`config.mk`:
```
export PLATFORM = ihp-sg13g2
export DESIGN_NAME = imem_loader
export DESIGN_NICKNAME = d
export VERILOG_FILES = /design/src/rtl/imem_loader_pkg.sv /design/src/rtl/imem_loader_instr_encode.sv /design/src/rtl/imem_loader.sv
export SDC_FILE = /design/constraint.sdc
export NUM_CORES = 1
export LEC_CHECK = 0
export BUFFER_PORTS_ARGS = -buffer_cell sg13g2_buf_2
export CAP_MARGIN = 15
export CORE_ASPECT_RATIO = 1.75
export CORE_MARGIN = 20
export CORE_UTILIZATION = 46
export DETAILED_ROUTE_END_ITERATION = 10
export PLACE_DENSITY = 0.72
export SLEW_MARGIN = 10
export SYNTH_ARGS = -nofsm -noshare
export SYNTH_HDL_FRONTEND = slang
export SYNTH_SLANG_ARGS = --single-unit
```
`constraint.sdc`:
```
create_clock -name clk -period 3.3 [get_ports clk]
set_clock_uncertainty 0.15 [all_clocks]
set_input_delay 0 -clock clk [delete_from_list [all_inputs] [get_ports clk]]
set_output_delay 0 -clock clk [all_outputs]
set_load 0.1 [all_outputs]
```
`src/rtl/imem_loader_pkg.sv`:
```
// Shared control-encoding definitions: MIPS opcodes used by the main control
// decoder, the loader's instruction-class codes, error codes and FSM states.
package imem_loader_pkg;

    // Primary opcode field values (bits 31:26), shared with the control decoder
    localparam logic [5:0] OP_RTYPE = 6'b000000;
    localparam logic [5:0] OP_LW    = 6'b100011;
    localparam logic [5:0] OP_SW    = 6'b101011;
    localparam logic [5:0] OP_BEQ   = 6'b000100;
    localparam logic [5:0] OP_J     = 6'b000010;

    // Instruction class codes presented on in_kind; 5..7 are illegal
    localparam logic [2:0] KIND_R   = 3'd0;
    localparam logic [2:0] KIND_LW  = 3'd1;
    localparam logic [2:0] KIND_SW  = 3'd2;
    localparam logic [2:0] KIND_BEQ = 3'd3;
    localparam logic [2:0] KIND_J   = 3'd4;

    // Sticky error codes
    localparam logic [1:0] ERR_NONE     = 2'b00;
    localparam logic [1:0] ERR_ILLEGAL  = 2'b01;
    localparam logic [1:0] ERR_OVERFLOW = 2'b10;

    // Loader FSM states
    typedef enum logic [1:0] {
        ST_LOAD  = 2'd0,
        ST_WRITE = 2'd1,
        ST_DONE  = 2'd2,
        ST_FAULT = 2'd3
    } state_e;

    // I-type word: opcode, rs, rt, 16-bit immediate
    function automatic logic [31:0] itype(input logic [5:0]  op,
                                          input logic [4:0]  rs,
                                          input logic [4:0]  rt,
                                          input logic [15:0] imm);
        return {op, rs, rt, imm};
    endfunction

endpackage

```
`src/rtl/imem_loader_instr_encode.sv`:
```
// Combinational encoder: symbolic instruction class plus fields to a 32-bit
// MIPS word. Fields not used by a class are ignored; illegal classes raise a
// flag and produce an all-zero word.
module instr_encode
    import imem_loader_pkg::*;
(
    input  logic [2:0]  kind,
    input  logic [4:0]  rs,
    input  logic [4:0]  rt,
    input  logic [4:0]  rd,
    input  logic [4:0]  shamt,
    input  logic [5:0]  funct,
    input  logic [15:0] imm,
    input  logic [25:0] target,
    output logic [31:0] word,
    output logic        illegal
);

    // Select the instruction format from the class code
    always_comb begin
        word    = 32'h0;
        illegal = 1'b0;
        case (kind)
            KIND_R:   word = {OP_RTYPE, rs, rt, rd, shamt, funct};
            KIND_LW:  word = itype(OP_LW,  rs, rt, imm);
            KIND_SW:  word = itype(OP_SW,  rs, rt, imm);
            KIND_BEQ: word = itype(OP_BEQ, rs, rt, imm);
            KIND_J:   word = {OP_J, target};
            default:  illegal = 1'b1;
        endcase
    end

endmodule

```
`src/rtl/imem_loader.sv`:
```
// Boot-time instruction loader: accepts symbolic instructions over a
// valid/ready stream, encodes them, writes them sequentially into instruction
// memory and holds the CPU in reset until the whole program is loaded.
module imem_loader
    import imem_loader_pkg::*;
#(
    parameter int ADDR_W = 10
) (
    input  logic              clk,
    input  logic              rst,
    input  logic              in_valid,
    output logic              in_ready,
    input  logic [2:0]        in_kind,
    input  logic [4:0]        in_rs,
    input  logic [4:0]        in_rt,
    input  logic [4:0]        in_rd,
    input  logic [4:0]        in_shamt,
    input  logic [5:0]        in_funct,
    input  logic [15:0]       in_imm,
    input  logic [25:0]       in_target,
    input  logic              in_last,
    output logic              imem_we,
    output logic [ADDR_W-1:0] imem_addr,
    output logic [31:0]       imem_wdata,
    output logic [ADDR_W:0]   count,
    output logic              cpu_hold,
    output logic              done,
    output logic [1:0]        err
);

    // Highest word address; reaching it without a last marker is an overflow
    localparam logic [ADDR_W-1:0] PTR_MAX = {ADDR_W{1'b1}};

    state_e              state_q, state_d;
    logic [ADDR_W-1:0]   ptr_q,   ptr_d;
    logic [ADDR_W:0]     count_q, count_d;
    logic [ADDR_W-1:0]   addr_q,  addr_d;
    logic [31:0]         wdata_q, wdata_d;
    logic                last_q,  last_d;
    logic [1:0]          err_q,   err_d;

    logic [31:0]         enc_word;
    logic                enc_illegal;

    instr_encode u_encode (
        .kind    (in_kind),
        .rs      (in_rs),
        .rt      (in_rt),
        .rd      (in_rd),
        .shamt   (in_shamt),
        .funct   (in_funct),
        .imm     (in_imm),
        .target  (in_target),
        .word    (enc_word),
        .illegal (enc_illegal)
    );

    // Next-state logic: latch on handshake, commit the write, decide the exit
    always_comb begin
        state_d = state_q;
        ptr_d   = ptr_q;
        count_d = count_q;
        addr_d  = addr_q;
        wdata_d = wdata_q;
        last_d  = last_q;
        err_d   = err_q;
        case (state_q)
            ST_LOAD: begin
                if (in_valid) begin
                    if (enc_illegal) begin
                        state_d = ST_FAULT;
                        err_d   = ERR_ILLEGAL;
                    end else begin
                        state_d = ST_WRITE;
                        addr_d  = ptr_q;
                        wdata_d = enc_word;
                        last_d  = in_last;
                    end
                end
            end
            ST_WRITE: begin
                count_d = count_q + 1'b1;
                // The pointer stops at the top address instead of wrapping
                if (ptr_q != PTR_MAX) begin
                    ptr_d = ptr_q + 1'b1;
                end
                if (last_q) begin
                    state_d = ST_DONE;
                end else if (ptr_q == PTR_MAX) begin
                    state_d = ST_FAULT;
                    err_d   = ERR_OVERFLOW;
                end else begin
                    state_d = ST_LOAD;
                end
            end
            default: begin
                state_d = state_q;
            end
        endcase
    end

    // State and output registers with synchronous reset
    always_ff @(posedge clk) begin
        if (rst) begin
            state_q <= ST_LOAD;
            ptr_q   <= '0;
            count_q <= '0;
            addr_q  <= '0;
            wdata_q <= '0;
            last_q  <= 1'b0;
            err_q   <= ERR_NONE;
        end else begin
            state_q <= state_d;
            ptr_q   <= ptr_d;
            count_q <= count_d;
            addr_q  <= addr_d;
            wdata_q <= wdata_d;
            last_q  <= last_d;
            err_q   <= err_d;
        end
    end

    // Outputs decoded from state; rst forces the reset values in the same cycle
    always_comb begin
        in_ready   = !rst && (state_q == ST_LOAD);
        imem_we    = !rst && (state_q == ST_WRITE);
        imem_addr  = rst ? '0    : addr_q;
        imem_wdata = rst ? 32'h0 : wdata_q;
        count      = rst ? '0    : count_q;
        done       = !rst && (state_q == ST_DONE);
        cpu_hold   = !done;
        err        = rst ? ERR_NONE : err_q;
    end

endmodule
```
==> flow_summary.toml, run 1 <==
[run_status]
status = "finished, violations left"
violations = "fanout limit"

[clocking]
tritoncts = "built"
ctsResizeCount = 0
cts_max_path_buffers = 2
clock_latency_ps = 290
path_clk_slew_ps = 30
cts_made_buffers = 17
clockRootBuffer = "buf_8"
cts-htree-levels = 4
clkSinkCount = 66

[sta]
hold_viol = 0
slew_violations = 0
rsz0062_at_grt = "false"
max_freq_mhz = 417.5
fin_ws_ps = 904.8
slew_headroom_pct = 85.82
drv_fanout = 1
fin_crit_ps = 2395
whs_ps = 126.6
worstMarginPinSlew_ps = 355.5
finalSetupViolations = 0
fin_crit_sh_pct = 72.58
tns_ps = 0

[route]
drtIter0Drc = 271
drtPass1Iterations = 4
vias_per_cell = 5.449
final_antenna_net_count = 0
wl_per_cell_um = 24.36
drc_errors = 0
routed_wl_um = 17370
vias = 3885

[critical_path]
setup.worst_path.start = "in_kind[1]"
worstPathRequired_ps = 3330
r2r_start = "state_q[0]$_SDFFE_PP0P_"
r2r_slack_ps = 910
endpoint_kind = "register"
crit_type = "in2reg"
critPathArrivalTime_ps = 2420
worstSetupEndpoint = "wdata_q[22]$_SDFFE_PP0P_"
startpoint_type = "input pin"
critPathMaxFanout = 8
worstRegToRegCells = 8
r2r-end = "wdata_q[22]$_SDFFE_PP0P_"

[layout]
layout-drive-gt1-share_pct = 21.32
fin_nets = 776
layout.cells.non_filler = 713
nFillCells = 621
area_growth_pct = 53.23
postLayoutCoreUtil_pct = 72.51
diodes = 0

[synthesis]
yosys_warnings = 1
avgSynthCellArea_um2 = 16.03
ys_top_cells_by_area = "dfrbpq_1, nor2b_1, nor2_1"
synth_top_area_cell = "dfrbpq_1"
synth-seq-cells = 66
yosys.area.top_type_share_pct = 48.60
synthFlopType = "dfrbpq_1"
syn-instance-count = 415
ys_seq_area_share_pct = 48.60
syn-cell-area_mm2 = 0.006653
netlist-cell-type-count = 30

[place]
place_inst = 618
dpl_worst_slack_ps = 1672
gp_congestion = 0.5790
dp_hpwl_um = 12520
port_buffers = 132

[global_route]
grt_max_degree = 17
grt_pass1_vias = 3901
grt.overflow.total = 0
gr-usage-all-layers_pct = 9.270
grt_antenna_before_repair = 0
grt_pass1_wl_um = 26670

[floorplan]
die_x_um = 130.9
row_count = 41
core_mm2 = 0.01406
start_util_pct = 47.32
dieArea_mm2 = 0.02606
fp.dieH_um = 199.1
io_pins = 134
tapCellCount = 0

[hold_path]
hold_class = "in2reg"
whs_path_depth = 4

[power_and_ir_drop]
p_per_area_mw_per_mm2 = 245.9
p_leak_nw = 326.7
ir_worst_vdd_uv = 2099

[flow_run]
maxCapViolCount = 0
## power breakdown
part / switching (mW) / total [mW] / internal, mW
Sequential: 0.0148 / 1.15 / 1.13
Combinational: 0.192 / 0.330 / 0.139
Clock: 0.292 / 1.03 / 0.737
## per-layer routing
metal,track usage [%],vias up,part of all wire [%],wire [um]
Metal4,0.2742,0,3.7,636
Metal5,0,-,0,0
Metal2,26.82,1753,58,10040
Metal3,12.09,117,39,6688
Metal1,-,2015,-,-
## cell type report
type	instances	area [um2]	area share (%)
clock inverter	14	76.20	0.7475
sequential	66	3233	31.71
tie	67	486.3	4.770
clock buffer	17	749.3	7.350
inverter	8	43.55	0.4271
multi-input combinational	306	3081	30.22
timing repair buffer	235	2526	24.77
## cells in the final DEF (no fill, tap or decap), types with 3 or more instances in the layout
cell,instances
or2_1,3
o21ai_1,8
buf_2,132
nor2b_1,56
xnor2_1,6
and3_1,3
mux2_1,22
inv_1,22
nor2_1,57
nand2_1,30
nor4_1,3
a221oi_1,28
buf_1,39
dlygate4sd3_1,64
tiehi,66
nand3_1,10
buf_16,16
dfrbpq_1,66
nand4_1,3
and2_1,7
a21oi_1,21
nor3_1,37
xor2_1,3
## cell usage after synthesis, types with 6 or more instances
cell and n:
dfrbpq_1 66, nor2_1 57, nor2b_1 56, nor3_1 37, nand2_1 30, a221oi_1 28
mux2_1 22, a21oi_1 21, buf_1 19, buf_2 11, nand3_1 10, inv_1 8
o21ai_1 8, and2_1 7, xnor2_1 6
## how the worst min path moves through the flow
stage	endpoint	slack [ps]	start
floorplan	last_q$_SDFFE_PP0P_	-40	in_last
global placement	last_q$_SDFFE_PP0P_	40	in_last
detailed placement	last_q$_SDFFE_PP0P_	30	in_last
CTS	last_q$_SDFFE_PP0P_	110	in_last
global route	last_q$_SDFFE_PP0P_	130	in_last
finish	last_q$_SDFFE_PP0P_	130	in_last
## flip-flops by register name (all words and copies together) (netlist names)
| register | count |
|---|---|
| addr_q | 10 |
| count_q | 11 |
| err_q | 2 |
| last_q | 1 |
| ptr_q | 10 |
| state_q | 2 |
| wdata_q | 30 |
## kinds of logic (layout without fill, tap and decap cells)
kind of cell              count (synthesis)  count (layout)  synth area share, %
and+or+nand+nor                         218             218                28.28
AOI/OAI and AO/OA                        57              57                10.06
buffers and inverters                    41             274                4.881
other                                     2              67               0.2182
xor gates and xnor gates                  9               9                1.963
DFF                                      66              66                48.60
muxes                                    22              22                5.999
## critical path, cell delays in order
cell and delay (ps):
dlygate4sd3_1 400, buf_2 130, o21ai_1 190, nand3_1 350, buf_1 210, buf_1 180
a221oi_1 130, dlygate4sd3_1 410, nor3_1 40, dlygate4sd3_1 390
## metrics by stage
stage | instance area [um2] | power, mW
finish | 10200 | 2.507
global route | 10200 | 2.581
CTS | 10200 | 2.513
detailed placement | 8324 | 1.423
global placement | 8324 | 1.418
floorplan | 7125 | 1.347
## timing repair
action                    CTS  global route
hold endpoints to repair   40             0
setup buffers               0             0
hold buffers               64             0
(Power assumes the default switching activity.)
==> run 2, diff against run 1 <==
==> constraint.sdc (replaced) <==
create_clock -name clk -period 2.5 [get_ports clk]
set_clock_uncertainty 0.15 [all_clocks]
set_input_delay 0 -clock clk [delete_from_list [all_inputs] [get_ports clk]]
set_output_delay 0 -clock clk [all_outputs]
set_load 0.1 [all_outputs]
==> flow_summary.toml, run 2 (synthesis gave the netlist of run 1 again) <==
[critical_path]
critPathMaxStageDelay_ps = 410
crit_type = "in2reg"
worstPathRequired_ps = 2500
startpoint_type = "input pin"
critPathTopFamily = "buffers and inverters"
cp_slowest_cell = "dlygate4sd3_1"
critPathMaxFanout = 8
critPathArrivalTime_ps = 1980
cp_num_buf_inv = 5
cp_cell_sequence = "dlygate4sd3_1 > buf_2 > or2_1 > nor2_2 > buf_1 > buf_1 > a221oi_1 > dlygate4sd3_1 > nor3_1"
endpoint_kind = "register"

[floorplan]
row_count = 41
fp.dieH_um = 199.1
core_mm2 = 0.01406
start_util_pct = 47.32
io_pins = 134
dieArea_mm2 = 0.02606
die_x_um = 130.9
tapCellCount = 0

[power_and_ir_drop]
ir_worst_vdd_uv = 3383
p_per_area_mw_per_mm2 = 325.4
switchingPower_uw = 666.5
p_leak_nw = 324.8
power_frac_seq_pct = 45.6
power_frac_clock_pct = 41.0
p_sw_share_pct = 20.07
combPwrFrac_pct = 13.3
p_int_mw = 2.653

[run_status]
status = "finished, violations left"
violations = "fanout limit"

[layout]
diodes = 0
fin_nets = 777
final_common_cell = "buf_2"
layout-drive-gt1-share_pct = 21.29
largest_reg_flops = 30
regMostFlops = "wdata_q"
area_growth_pct = 53.34
largestRegisters = "wdata_q: 30 flops, count_q: 11 flops"
layout_common_cells = "buf_2, dfrbpq_1, tiehi, dlygate4sd3_1, nor2_1"

[global_route]
grt.overflow.total = 0
grt_pass1_vias = 3852
grt_max_degree = 17
gr-usage-all-layers_pct = 9.663
grt_pass1_wl_um = 27170
grt_antenna_before_repair = 0

[route]
wl_per_cell_um = 25.28
drtIter0Drc = 277
vias = 3941
wl_metal4_um = 1058
top_layer_used = "Metal5"
wl_metal2_um = 10290
routed_wl_um = 18050
dr_wl_metal3_um = 6688
drtPass1Iterations = 4
final_antenna_net_count = 0
vias_per_cell = 5.520
drc_errors = 0

[sta]
slew_violations = 0
fin_crit_sh_pct = 79.01
finalSetupViolations = 0
fin_crit_ps = 1975
drv_fanout = 1
tns_ps = 0
rsz0062_at_grt = "false"
hold_viol = 0
fin_ws_ps = 524.7
max_freq_mhz = 506.2
worstMarginPinSlew_ps = 310.4
slew_headroom_pct = 87.62

[flow_run]
maxCapViolCount = 0

[place]
dpl_worst_slack_ps = 874.8
gp_congestion = 0.5655
port_buffers = 132
dp_hpwl_um = 12530

[hold_path]
hold_class = "in2reg"

[clocking]
cts_made_buffers = 17
tritoncts = "built"
clkSinkCount = 66
cts_max_path_buffers = 2
cts-htree-levels = 4
cts_setup_buffers = 0
clockRootBuffer = "buf_8"
clock_latency_ps = 290
path_clk_slew_ps = 30
[run 2: changes by cell type in the layout (fill, tap and decap cells not counted)]
cell	delta
buf_1	+1
[run 2: tightest hold or removal path: cells and delay by family]
kind | cells | cell delay [ps]
compound gates | 1 | 60
buf+inv | 2 | 430
simple gates | 1 | 30
[run 2: final timing paths]
path / from / to / slack [ps] / depth (start not counted)
max: in_kind[0] / wdata_q[16]$_SDFFE_PP0P_ / 520 / 9
min: in_last / last_q$_SDFFE_PP0P_ / 120 / 4
max reg2reg: state_q[0]$_SDFFE_PP0P_ / wdata_q[20]$_SDFFE_PP0P_ / 560 / 8
min reg2reg: addr_q[0]$_SDFFE_PP0P_ / addr_q[0]$_SDFFE_PP0P_ / 150 / 2
[run 2: metrics by stage]
stage | power, mW | util (%) | cells | hold WS [ps] | instance area, um2
after global placement | 1.871 | 59.26 | 619 | 42.11 | 8332
after detailed placement | 1.879 | 59.26 | 619 | 48.53 | 8332
final | 3.320 | 72.56 | 714 | 124.0 | 10200
after CTS | 3.323 | 72.56 | 714 | 113.5 | 10200
after global routing | 3.417 | 72.56 | 714 | 132.0 | 10200
after floorplan | 1.778 | - | 480 | -44.24 | 7125
[run 2: layer usage]
layer | vias to the layer above | track usage (%)
Metal1 | 2005 | -
Metal2 | 1775 | 28.45
Metal3 | 159 | 12.15
Metal4 | 2 | 0.4205
Metal5 | - | 0
[run 2: timing repair]
item / 4_1_cts / 5_1_grt
hold endpoints to repair: 45 / 0
hold buffers: 64 / 0
gates resized for setup: 0 / 0
[run 2: power groups by stage]
stage                     clock network (mW)  logic, mW  registers (mW)
after detailed placement                   0      0.352            1.53
after floorplan                            0      0.257            1.52
after CTS                               1.38      0.427            1.51
after global placement                     0      0.346            1.53
after global routing                    1.43      0.470            1.52
final                                   1.36      0.442            1.52
[run 2: layout make-up]
cell class | count | area, um2
Sequential cell | 66 | 3233
Multi-Input combinational cell | 306 | 3081
Clock buffer | 17 | 749.3
Timing Repair Buffer | 236 | 2533
Fill cell | 630 | 3857
Tie cell | 67 | 486.3
Inverter | 8 | 43.55
Clock inverter | 14 | 76.20
==> run 3, diff against run 2 <==
--- a/config.mk
+++ b/config.mk
@@ -11,7 +11,7 @@
 export CORE_MARGIN = 20
 export CORE_UTILIZATION = 46
 export DETAILED_ROUTE_END_ITERATION = 10
-export PLACE_DENSITY = 0.72
+export PLACE_DENSITY = 0.75
 export SLEW_MARGIN = 10
 export SYNTH_ARGS = -nofsm -noshare
 export SYNTH_HDL_FRONTEND = slang
==> constraint.sdc (replaced) <==
create_clock -name clk -period 1.6 [get_ports clk]
set_clock_uncertainty 0.15 [all_clocks]
set_input_delay 0 -clock clk [delete_from_list [all_inputs] [get_ports clk]]
set_output_delay 0 -clock clk [all_outputs]
set_load 0.1 [all_outputs]
==> flow_summary.toml, run 3 (synthesis gave the netlist of run 1 again) <==
[hold_path]
hold_class = "in2reg"

[flow_run]
maxCapViolCount = 0

[critical_path]
endpoint_kind = "register"
startpoint_type = "input pin"
critPathArrivalTime_ps = 1600
cp_slowest_cell = "dlygate4sd3_1"
crit_type = "in2reg"
critPathMaxStageDelay_ps = 400
cp_cell_sequence = "dlygate4sd3_1 > buf_2 > o21ai_1 > nand3_1 > buf_1 > buf_2 > nand2_1 > a21oi_1 > dlygate4sd3_1"
critPathMaxFanout = 8
cp_num_buf_inv = 5
critPathTopFamily = "buffers and inverters"
worstPathRequired_ps = 1630

[run_status]
violations = "fanout limit"
status = "finished, violations left"

[power_and_ir_drop]
total_power_mw = 5.229
p_per_area_mw_per_mm2 = 498.1
ir_worst_vdd_uv = 11970
p_leak_nw = 313.9

[global_route]
grt_antenna_before_repair = 0
grt_max_degree = 17
grt.overflow.total = 0
grt_pass1_wl_um = 30150
gr-usage-all-layers_pct = 10.80
grt_pass1_vias = 4002

[clocking]
cts-htree-levels = 4
clock_latency_ps = 290
cts_max_path_buffers = 2
path_clk_slew_ps = 30
clockRootBuffer = "buf_8"
cts_made_buffers = 17
tritoncts = "built"
clkSinkCount = 66

[floorplan]
dieArea_mm2 = 0.02606
io_pins = 134
core_mm2 = 0.01406
tapCellCount = 0
start_util_pct = 47.32
fp.dieH_um = 199.1
row_count = 41
die_x_um = 130.9

[layout]
postLayoutCellArea_mm2 = 0.01050
diodes = 0
largest_reg_flops = 30
layout_common_cells = "buf_2, dlygate4sd3_1, dfrbpq_1, tiehi, nor2_1"
area_growth_pct = 57.79
largestRegisters = "wdata_q: 30 flops, count_q: 11 flops"
postLayoutCoreUtil_pct = 74.67
fin_nets = 797
layout-drive-gt1-share_pct = 21.93
final_common_cell = "buf_2"
regMostFlops = "wdata_q"

[place]
dp_hpwl_um = 12970
gp_congestion = 0.5635
placed_cell_area_mm2 = 0.008399
port_buffers = 132

[sta]
tns_ps = 0
slew_violations = 0
worstMarginPinSlew_ps = 320.8
hold_viol = 0
max_freq_mhz = 637.3
finalSetupViolations = 0
fin_crit_ps = 1569
fin_crit_sh_pct = 98.07
drv_fanout = 1
slew_headroom_pct = 87.21

[route]
final_antenna_net_count = 0
drtIter0Drc = 275
drtPass1Iterations = 4
wl_per_cell_um = 27.52
routed_wl_um = 20200
vias_per_cell = 5.654
vias = 4150
drc_errors = 0
## run 3: area by class of cell
class	count	area [um2]
multi-input combinational	306	3094
timing repair buffer	256	2816
tie	67	486.3
clock inverter	14	76.20
fill	608	3562
clock buffer	17	749.3
inverter	8	43.55
sequential	66	3233
## run 3: where the power goes
group          switching [mW]  internal [mW]
sequential             0.0344           2.34
clock                   0.621           1.52
combinational           0.416          0.300
total                    1.07           4.16
## run 3: layer usage
metal | routed length [um] | global-route usage [%]
Metal5 | 0 | 0
Metal3 | 6887 | 12.62
Metal2 | 11290 | 32.05
Metal4 | 2016 | 1.536
## run 3: final timing paths
path,startpoint,endpoint,slack (ps),depth (start not counted)
min reg2reg,wdata_q[26]$_SDFFE_PP0P_,wdata_q[26]$_SDFFE_PP0P_,130,2
min,rst,ptr_q[9]$_SDFFE_PP0P_,110,3
max reg2reg,state_q[1]$_SDFFE_PP0P_,wdata_q[29]$_SDFFE_PP0P_,90,6
max,in_kind[1],wdata_q[29]$_SDFFE_PP0P_,30,9
## run 3: timing repair
action	4_1_cts	5_1_grt
endpoints found under the hold margin	43	0
gates resized for setup	0	4
setup endpoints to repair	0	5
setup buffers	0	3
hold buffers	76	0
## run 3: worst register-to-register path, delay by kind of cell, from the launching register on
kind	cells	stage delay (ps)
buffers and inverters	2	510
AND/OR/NAND/NOR	3	430
flip-flops	1	230
AO/OA/AOI/OAI	1	90
## run 3: per-stage QoR
step	worst slack [ps]	hold WS, ps	instances
floorplan	122.8	-44.24	480
global placement	260.8	27.80	624
detailed placement	219.3	34.87	624
CTS	27.27	113.8	731
global route	-30.69	105.0	734
finish	30.92	107.9	734
